===== src/rtl/jk_pkg.sv =====
// Shared command encoding and FSM states for the JK command generator.
package jk_pkg;
    localparam logic [1:0] JK_HOLD   = 2'b00;
    localparam logic [1:0] JK_RESET  = 2'b01;
    localparam logic [1:0] JK_SET    = 2'b10;
    localparam logic [1:0] JK_TOGGLE = 2'b11;

    typedef enum logic [1:0] {
        ST_IDLE  = 2'd0,
        ST_CLEAR = 2'd1,
        ST_SHIFT = 2'd2,
        ST_DONE  = 2'd3
    } state_t;
endpackage


===== src/rtl/jk_excite.sv =====
// Excitation for a JK flop: command {j,k} that moves q to target bit b.
module jk_excite
    import jk_pkg::*;
#(
    parameter int MODE = 0
) (
    input  logic       b,
    input  logic       q,
    output logic [1:0] jk
);
    always_comb begin
        jk = JK_HOLD;
        if (b != q) jk = (MODE != 0) ? JK_TOGGLE : (b ? JK_SET : JK_RESET);
    end
endmodule


===== src/rtl/jk_cmd_gen.sv =====
// Serialises a target pattern into a {j,k} command stream, tracking the
// downstream q so matching bits are sent as HOLD.
module jk_cmd_gen
    import jk_pkg::*;
#(
    parameter int WIDTH     = 8,
    parameter int MODE      = 0,
    parameter int MSB_FIRST = 1
) (
    input  logic             clk,
    input  logic             rst,
    input  logic             in_valid,
    output logic             in_ready,
    input  logic [WIDTH-1:0] in_data,
    input  logic             in_init,
    output logic             j,
    output logic             k,
    output logic             ff_rst,
    output logic             q_model,
    output logic             busy,
    output logic             done
);
    localparam int CW = $clog2(WIDTH + 1);

    state_t           state;
    logic [WIDTH-1:0] sreg;
    logic [CW-1:0]    cnt;
    logic             cur_bit;
    logic [1:0]       cmd;

    assign cur_bit  = (MSB_FIRST != 0) ? sreg[WIDTH-1] : sreg[0];
    assign in_ready = (state == ST_IDLE);
    assign busy     = (state != ST_IDLE);
    assign done     = (state == ST_DONE);

    jk_excite #(.MODE(MODE)) u_excite (
        .b  (cur_bit),
        .q  (q_model),
        .jk (cmd)
    );

    always_ff @(posedge clk or negedge rst) begin
        if (!rst) begin
            state   <= ST_IDLE;
            sreg    <= '0;
            cnt     <= '0;
            j       <= 1'b0;
            k       <= 1'b0;
            ff_rst  <= 1'b0;
            q_model <= 1'b0;
        end else begin
            case (state)
                ST_IDLE: begin
                    {j, k} <= JK_HOLD;
                    ff_rst <= 1'b0;
                    if (in_valid) begin
                        sreg  <= in_data;
                        cnt   <= CW'(WIDTH);
                        state <= in_init ? ST_CLEAR : ST_SHIFT;
                    end
                end
                ST_CLEAR: begin
                    // One-cycle clear of the downstream flop; model follows.
                    ff_rst  <= 1'b1;
                    {j, k}  <= JK_HOLD;
                    q_model <= 1'b0;
                    state   <= ST_SHIFT;
                end
                ST_SHIFT: begin
                    {j, k}  <= cmd;
                    q_model <= cur_bit;
                    ff_rst  <= 1'b0;
                    sreg    <= (MSB_FIRST != 0) ? {sreg[WIDTH-2:0], 1'b0}
                                                : {1'b0, sreg[WIDTH-1:1]};
                    cnt     <= cnt - CW'(1);
                    if (cnt == CW'(1)) state <= ST_DONE;
                end
                ST_DONE: begin
                    {j, k} <= JK_HOLD;
                    ff_rst <= 1'b0;
                    state  <= ST_IDLE;
                end
                default: state <= ST_IDLE;
            endcase
        end
    end
endmodule


===== config.mk =====
export PLATFORM = asap7
export DESIGN_NAME = jk_cmd_gen
export DESIGN_NICKNAME = d
export VERILOG_FILES = /design/src/rtl/jk_pkg.sv /design/src/rtl/jk_excite.sv /design/src/rtl/jk_cmd_gen.sv
export SDC_FILE = /design/constraint.sdc
export NUM_CORES = 1
export LEC_CHECK = 0
export ABC_CLOCK_PERIOD_IN_PS = 240
export BUFFER_PORTS_ARGS = -buffer_cell BUFx2_ASAP7_75t_R
export CAP_MARGIN = 20
export CORE_MARGIN = 1.2
export CORE_UTILIZATION = 45
export CORNER = TC
export CTS_CLUSTER_DIAMETER = 50
export DETAILED_ROUTE_END_ITERATION = 10
export PLACE_DENSITY_LB_ADDON = 0.2
export SLEW_MARGIN = 25
export SYNTH_ARGS = -nofsm -noshare
export SYNTH_HDL_FRONTEND = slang
export SYNTH_SLANG_ARGS = --single-unit

===== constraint.sdc =====
# times in ps, capacitances in fF
create_clock -name clk -period 240 [get_ports clk]
set_input_delay 60 -clock clk [delete_from_list [all_inputs] [get_ports clk]]
set_output_delay 60 -clock clk [all_outputs]
set_load 1 [all_outputs]

==> metrics.txt, run 1 <==
antenna viol nets, final 0; Power Density 22910 nW/um^2; cell taking the most area after synthesis DFFASRHQNx1; Final Instance Area 16.84 um^2; worst path required time 180 ps; pin count of the biggest net entering global routing 19; Final Instance Count excl. Fillers 166; cell chosen for the clock root BUFx2; WP data arrival 185 ps; Final period util 102.0%; Netlist Area Pre-Place 13.92 um^2; die area 63.39 um^2; Seq/Total Area, Yosys 49.01%; cts hold-fix bufs 0; H-tree Lvls 1; Final Critical Period 244.9 ps; kind of start point of the critical path register; Via density 5.572; Post-Syn Instances 89; RSZ-0062 raised after global routing true; Comb power frac 49.6%; Yosys cell types 27; Global Route Usage Sum 4.673%; Sequential Power Share 40.5%; CTS Sinks 18; Final Max Slew Viols 0; Die Ht 7.962 um; worst-path fanout max 4; GP Congestion 0.4654; DP HPWL 167.2 um; IO Port Bufs 18; number of max-cap violations 0; CTS tree built; Core Region 29.74 um^2; #FFs+latches synth 18; setup slack after layout -4.908 ps; Hold WS 18.57 ps; Clock Skew 3.186 ps; Leakage 10.77 nW; setup_tns -4.908 ps; Placement Setup Slack 27.12 ps; synth cell count leaders DFFASRHQNx1 (18), INVx1 (18), AO22x2 (8), AO22x1 (7), AND3x1 (5); Iter 0 DRT Violations 15; worst-case clock buffer depth 2; vias in the first global route 873; Total Power 0.3859 mW; Mean Syn Cell Area 0.1564 um^2; share of cells above drive strength 1 36.51%; Max VDD drop 0.009273 V; TritonCTS Buffers 3; Fmax achieved 4083 MHz; Chip Width 7.962 um; clock group share of total power 10.0%; P&R area growth vs syn 20.94%; ys async rst share 100.0%; DR WL/cell 1.343 um; DR pass1 iterations 2; outcome finished with violations; P_sw 0.1378 mW; detailed-route DRC error count 0; Diodes inserted 0; Hold Crit Class in -> async; Crit. End Element primary output; Cell Int Power 0.2481 mW; normalized max-slew margin 76.32%; FILL cells 148; cell area after placement 16.34 um^2; Worst Setup Path Type reg -> out; final-report hold violation count 0; Ports 19; Slew @ Worst Pin 75.78 ps; synth top area cells DFFASRHQNx1 (49%), AO22x2 (8.4%), AO22x1 (6.6%); Final setup viols 1; Worst-path clk slew 29 ps; failing checks negative setup slack; Ys Warns 1; std cell rows 20; Sw Share 35.71%; Vias 925; placed cells 160; Core Util, Final 56.62%; GRT overflow 0; clock latency on the worst-skew pair 44 ps; Post-synth top flop DFFASRHQNx1; DRT Wirelength 223 um; Synth top area share 49.01%; Starting Density 46.81%; global-route wire length before repair 365 um; fin nets 140
cell families (layout without fill, tap and decap cells):
kind of cell,count (synthesis),count (layout),share of synthesized area (%)
flip-flops,18,18,49.01
other,1,18,0.3141
buffers and inverters,25,45,13.72
AND/OR/NAND/NOR,16,16,11.20
XOR/XNOR,1,1,1.152
AO/OA/AOI/OAI,28,28,24.61
state kept, by name (all words and copies together) (netlist names):
signal   flops
k            1
cnt          4
q_model      1
state        2
sreg         8
j            1
ff_rst       1
cells in the final DEF (no fill, tap or decap), drive strengths merged:
master | synthesis | layout
AND2 | 3 | 3
AND3 | 5 | 5
AND4 | 2 | 2
AND5 | 1 | 1
AO21 | 5 | 5
AO22 | 15 | 15
AO32 | 1 | 1
AOI21 | 1 | 1
BUF | 6 | 26
DFFASRHQN | 18 | 18
INV | 19 | 19
NAND2 | 2 | 2
NOR2 | 2 | 2
OA21 | 3 | 3
OA211 | 2 | 2
OAI21 | 1 | 1
OR5 | 1 | 1
TIEHI | 1 | 18
XNOR2 | 1 | 1
worst max-delay path, cell delays in order (launching register included):
cell         delay [ps]
DFFASRHQNx1          79
NAND2x1              30
INVx1                12
BUFx3                19
worst paths after layout:
kind,cells after the start,startpoint,endpoint,slack (ps)
setup / recovery,3,state[0],in_ready,-5
hold / removal,1,rst,sreg[3],19
setup reg to reg,4,state[0],sreg[0],12
hold reg to reg,1,sreg[7],k,65
max in group asynchronous,1,rst,ff_rst,200
min in group clk,2,in_data[0],sreg[0],36
final cells by class:
class                           instances  area [um^2]  share of cell area [%]
Clock buffer                            3       0.2187                   1.299
Inverter                               19       0.9331                   5.541
Multi-Input combinational cell         45        5.147                   30.56
Sequential cell                        18        6.823                   40.52
Tap cell                               40        1.166                   6.926
Tie cell                               18       0.7873                   4.675
Timing Repair Buffer                   23        1.764                   10.48
power by group through the flow:
stage               combinational (mW)  sequential [mW]  clock (mW)
floorplan                        0.186            0.150           0
global placement                 0.181            0.159           0
detailed placement               0.182            0.160           0
CTS                              0.189            0.156      0.0394
global route                     0.203            0.159      0.0423
finish                           0.191            0.156      0.0385
metal layers:
layer | wire, um | GRT usage, % | up-vias
M7 | 0 | 0 | -
M6 | 0 | 0 | 0
M5 | 18 | 2.573 | 0
M4 | 14 | 1.287 | 19
M3 | 102 | 8.808 | 48
M2 | 87 | 10.34 | 499
M1 | - | - | 359
timing repair:
| action | 4_1_cts | 5_1_grt |
|---|---|---|
| resized for setup | 1 | 0 |
| setup buffers | 2 | 1 |
| pin swaps | 1 | 1 |
| setup endpoints to repair | 3 | 3 |
| gates cloned | 0 | 0 |
Power figures use the tool's default switching activity.
==> run 2, diff against run 1 <==
--- a/config.mk
+++ b/config.mk
@@ -14,6 +14,7 @@
 export CTS_CLUSTER_DIAMETER = 50
 export DETAILED_ROUTE_END_ITERATION = 10
 export PLACE_DENSITY_LB_ADDON = 0.2
+export SETUP_SLACK_MARGIN = 15.0
 export SLEW_MARGIN = 25
 export SYNTH_ARGS = -nofsm -noshare
 export SYNTH_HDL_FRONTEND = slang
==> metrics.txt, run 2 (same netlist as run 1, synthesis figures left out) <==
Largest Register sreg; GP Congestion 0.4654 (unchanged); cell area after placement 16.34 um^2 (unchanged); CP bufs+invs 2 (unchanged); Core Region 29.74 um^2 (unchanged); Final Max Slew Viols 0 (unchanged); Via density 5.548 (-0.44%); clock latency on the worst-skew pair 45 ps (about the same); normalized max-slew margin 76.36% (about the same); most common cell after layout, fill and taps aside BUFx2; Total Power 0.3936 mW (+2.0%); H-tree Lvls 1 (unchanged); Worst path max stage delay 80 ps (about the same); Ports 19 (unchanged); failing checks negative setup slack; Slew @ Worst Pin 75.64 ps (-0.1453 ps); Starting Density 46.81% (unchanged); Regs by FF count sreg x8, cnt x4, state x2; share of cells above drive strength 1 38.28% (+1.8 points); Worst Setup Path Type reg -> out; worst-case clock buffer depth 2 (unchanged); TritonCTS Buffers 3 (unchanged); worst-path fanout max 4 (unchanged); Placement Setup Slack 27.12 ps (unchanged); kind of start point of the critical path register; max FFs per register 8 (unchanged); P&R area growth vs syn 22.83%; Diodes inserted 0 (unchanged); pin count of the biggest net entering global routing 19 (unchanged); cell chosen for the clock root BUFx2; Power Density 23020 nW/um^2 (+0.44%); IO Port Bufs 18 (unchanged); Clock Skew 3.583 ps (+0.3973 ps); sequence of cells on the critical path NAND2x1 -> INVx1 -> BUFx3; RSZ-0062 raised after global routing true; global-route wire length before repair 365 um (unchanged); vias in the first global route 871 (-0.23%); Leakage 11.32 nW (+5.2%); Worst-path clk slew 30 ps (about the same); worst path required time 180 ps (about the same); Fmax achieved 4055 MHz (-0.70%); setup_tns -7.562 ps (-2.654 ps); Max VDD drop 0.009310 V (+0.40%); std cell rows 20 (unchanged); DR pass1 iterations 3 (+1); Top Family by Delay on Critical Path flip-flops; antenna viol nets, final 0 (unchanged); Final Critical Period 246.6 ps (+1.721 ps); Die Ht 7.962 um (unchanged); Vias 932 (+0.76%); DR WL/cell 1.357 um (+1.0%); setup slack after layout -6.629 ps (-1.721 ps); Final setup viols 2 (+1); cts hold-fix bufs 0 (unchanged); Crit. End Element primary output; DRT Wirelength 228 um (+2.2%); Final period util 102.8% (+0.72 points); commonest non-fill, non-tap cells in the layout BUFx2 (19), INVx1 (18), DFFASRHQNx1 (18), TIEHIx1 (18), AO22x2 (8); Chip Width 7.962 um (unchanged); CTS tree built; Iter 0 DRT Violations 5 (-10); WP data arrival 187 ps (+2 ps); GRT overflow 0 (unchanged); fin nets 142 (+1.4%); number of max-cap violations 0 (unchanged); final-report hold violation count 0 (unchanged); detailed-route DRC error count 0 (unchanged); outcome finished with violations; Global Route Usage Sum 4.673% (unchanged); die area 63.39 um^2 (unchanged); Hold Crit Class in -> async; Final Instance Area 17.10 um^2 (+1.6%); CTS Sinks 18 (unchanged); crit path max-delay cell type DFFASRHQNx1; DP HPWL 167.2 um (unchanged)
==> run 2: changes by cell type in the layout (fill, tap and decap cells not counted) <==
cell	change
AO21x1	-1
AO21x2	+1
BUFx2	-1
BUFx3	+1
BUFx6f	+1
INVx4	+1
==> run 2: power by group <==
part	total, mW	internal (mW)	switching (mW)
sequential	0.156	0.128	0.0281
clock	0.0389	0.0131	0.0258
combinational	0.199	0.112	0.0869
total	0.394	0.253	0.141
==> run 2: path summary, 6_finish.rpt <==
path                       slack, ps  depth (start not counted)  startpoint       end
max in group asynchronous        201                          1         rst    ff_rst
setup reg to reg                  20                          5    state[1]  state[0]
hold / removal                    19                          1         rst   sreg[3]
min in group clk                  36                          2  in_data[0]   sreg[0]
hold reg to reg                   64                          1     sreg[7]         k
setup / recovery                  -7                          3    state[0]  in_ready
==> run 2: stage by stage <==
step	hold slack, ps	utilization, %	cells
finish	18.52	57.50	168
global route	17.93	57.50	168
CTS	18.94	56.37	165
detailed placement	65.94	54.95	160
global placement	65.60	54.95	160
floorplan	38.84	-	106
==> run 2: layer usage <==
layer	routed length, um	global-route usage (%)
M6	0	0
M2	86	10.34
M3	106	8.808
M7	0	0
M5	19	2.573
M4	16	1.287
==> run 2: cell type report <==
type / count / area [um^2]
Multi-Input combinational cell: 45 / 5.161
Inverter: 19 / 0.9331
Clock buffer: 3 / 0.2187
Tap cell: 40 / 1.166
Sequential cell: 18 / 6.823
Timing Repair inverter: 1 / 0.08748
Timing Repair Buffer: 24 / 1.925
Tie cell: 18 / 0.7873
Fill cell: 150 / 12.64
==> run 2: what timing repair did <==
item	in CTS	in global routing
pin swaps	2	1
hold endpoints to repair	0	0
setup buffers	2	2
cloned	0	1
gates resized for setup	2	3
endpoints found under the setup margin	3	6
==> run 2: worst reg2reg max path, stage by stage (launching register included) <==
cell and delay (ps):
DFFASRHQNx1 78, BUFx3 32, BUFx6f 23, INVx8 10, AND5x1 41, OA21x2 22
==> run 3, diff against run 2 <==
--- a/config.mk
+++ b/config.mk
@@ -9,13 +9,13 @@
 export BUFFER_PORTS_ARGS = -buffer_cell BUFx2_ASAP7_75t_R
 export CAP_MARGIN = 20
 export CORE_MARGIN = 1.2
-export CORE_UTILIZATION = 45
+export CORE_UTILIZATION = 25
 export CORNER = TC
 export CTS_CLUSTER_DIAMETER = 50
 export DETAILED_ROUTE_END_ITERATION = 10
 export PLACE_DENSITY_LB_ADDON = 0.2
 export SETUP_SLACK_MARGIN = 15.0
-export SLEW_MARGIN = 25
+export SLEW_MARGIN = 20
 export SYNTH_ARGS = -nofsm -noshare
 export SYNTH_HDL_FRONTEND = slang
 export SYNTH_SLANG_ARGS = --single-unit
==> metrics.txt, run 3 (same netlist as run 1, synthesis figures left out) <==
outcome finished with violations; failing checks negative setup slack; TritonCTS Buffers 3 (unchanged); vias in the first global route 915 (+5.1%); placed cells 174 (+8.8%); WL M3 125 um (+18%); final-report hold violation count 0 (unchanged); Top Family by Delay on Critical Path flip-flops; Regs by FF count sreg x8, cnt x4, state x2; crit path max-delay cell type DFFASRHQNx1; max FFs per register 8 (unchanged); Iter 0 DRT Violations 46 (+41); clock latency on the worst-skew pair 46 ps (about the same); Die Ht 9.862 um (+24%); Core Region 53.93 um^2 (+81%); cts hold-fix bufs 0 (unchanged); most used cell, CP BUFx3; Final period util 100.9% (-1.9 points); WP data arrival 182 ps (-5 ps); DR WL/cell 1.462 um (+7.8%); P&R area growth vs syn 29.95%; Global Route Usage Sum 3.455% (-1.2 points); CP bufs+invs 2 (unchanged); fin nets 145 (+2.1%); Power Density 23350 nW/um^2 (+1.5%); DRT Wirelength 272 um (+19%); CTS Sinks 18 (unchanged); Crit. End Element primary output; worst-path fanout max 3 (-1); share of cells above drive strength 1 41.67% (+3.4 points); Final Instance Count excl. Fillers 186 (+11%); Total Power 0.4225 mW (+7.3%); normalized max-slew margin 74.84% (-1.5 points); Clock Skew 3.337 ps (-0.2467 ps); Register Area 6.823 um^2 (unchanged); Max VDD drop 0.003273 V (-65%); global-route wire length before repair 425 um (+16%); DP HPWL 177.7 um (+6.3%); DRT M2 WL 116 um (+35%); Final Critical Period 242.1 ps (-4.513 ps); FILL cells 283 (+89%); commonest non-fill, non-tap cells in the layout INVx1 (18), BUFx2 (18), DFFASRHQNx1 (18), TIEHIx1 (18), BUFx3 (11); Starting Density 25.82% (-21 points); Leakage 12.24 nW (+8.1%); GRT overflow 0 (unchanged); Slew @ Worst Pin 80.52 ps (+4.884 ps); kind of start point of the critical path register; Ports 19 (unchanged); Chip Width 9.862 um (+24%); cell chosen for the clock root BUFx2; IO Port Bufs 18 (unchanged); area of the multi-input gates 5.380 um^2 (+4.2%); die area 97.26 um^2 (+53%); RSZ-0062 raised after global routing true; Worst path max stage delay 78 ps (-2 ps); Final Max Slew Viols 0 (unchanged); DR pass1 iterations 4 (+1); Vias 956 (+2.6%); Worst-path clk slew 34 ps (+4 ps); CTS tree built; Diodes inserted 0 (unchanged); Via density 5.140 (-7.4%); setup slack after layout -2.116 ps (+4.513 ps); worst-case clock buffer depth 2 (unchanged); H-tree Lvls 1 (unchanged); sequence of cells on the critical path BUFx3 -> NOR2x2 -> BUFx3; Hold Crit Class in -> async; std cell rows 27 (+35%); Final setup viols 1 (-1); GP Congestion 0.5048 (+8.5%); Largest Register sreg; M4 WL 22 um (+38%); detailed-route DRC error count 0 (unchanged); worst path required time 180 ps (about the same); Fmax achieved 4130 MHz (+1.9%); antenna viol nets, final 0 (unchanged); pin count of the biggest net entering global routing 19 (unchanged); Worst Setup Path Type reg -> out; number of max-cap violations 0 (unchanged)
run 3: path summary, 6_finish.rpt:
check                           startpoint      end  slack (ps)  cells past startpoint
worst min register to register     sreg[7]        k          63                      1
worst max register to register    state[0]  sreg[7]          25                      5
worst min-delay path                   rst        j          17                      1
min in group clk                in_data[0]  sreg[0]          33                      2
worst max-delay path              state[0]     done          -2                      3
max in group asynchronous              rst   cnt[0]         200                      1
run 3: repair_timing:
item / in CTS / in global routing
resized for setup: 8 / 1
setup buffers: 6 / 1
endpoints found under the setup margin: 3 / 10
pin swaps: 1 / 0
cloned: 0 / 1
run 3: per-layer routing:
metal  GRT usage, %  part of all wire (%)  vias up
M1                -                     -      372
M2            7.425                    43      522
M3            6.525                    46       50
M4            1.863                   8.1       12
M5            1.075                   3.3        0
M6                0                     0        0
M7                0                     0        -
run 3: stage by stage:
step | worst slack, ps | util, % | hold WS [ps] | cell area, um^2 | TNS [ps]
after floorplan | 57.98 | - | 38.84 | 14.67 | 0
after global placement | 29.65 | 31.06 | 64.51 | 16.75 | 0
after detailed placement | 26.59 | 31.06 | 64.62 | 16.75 | 0
after CTS | -2.768 | 33.20 | 17.90 | 17.90 | -2.768
after global routing | -9.429 | 33.55 | 16.94 | 18.09 | -17.84
final | -2.116 | 33.55 | 16.68 | 18.09 | -2.116
run 3: layout make-up:
type / instances / share of cell area [%]
inverter: 19 / 5.157
tap: 54 / 8.703
tie: 18 / 4.351
timing repair buffer: 27 / 12.17
clock buffer: 4 / 2.176
sequential: 18 / 37.71
multi-input combinational: 46 / 29.73
run 3: where the power goes:
part | leakage (nW) | internal [mW] | switching (mW)
Combinational | 8.90 | 0.120 | 0.0923
Sequential | 2.89 | 0.128 | 0.0268
Clock | 0.443 | 0.0269 | 0.0290
Total | 12.2 | 0.274 | 0.148
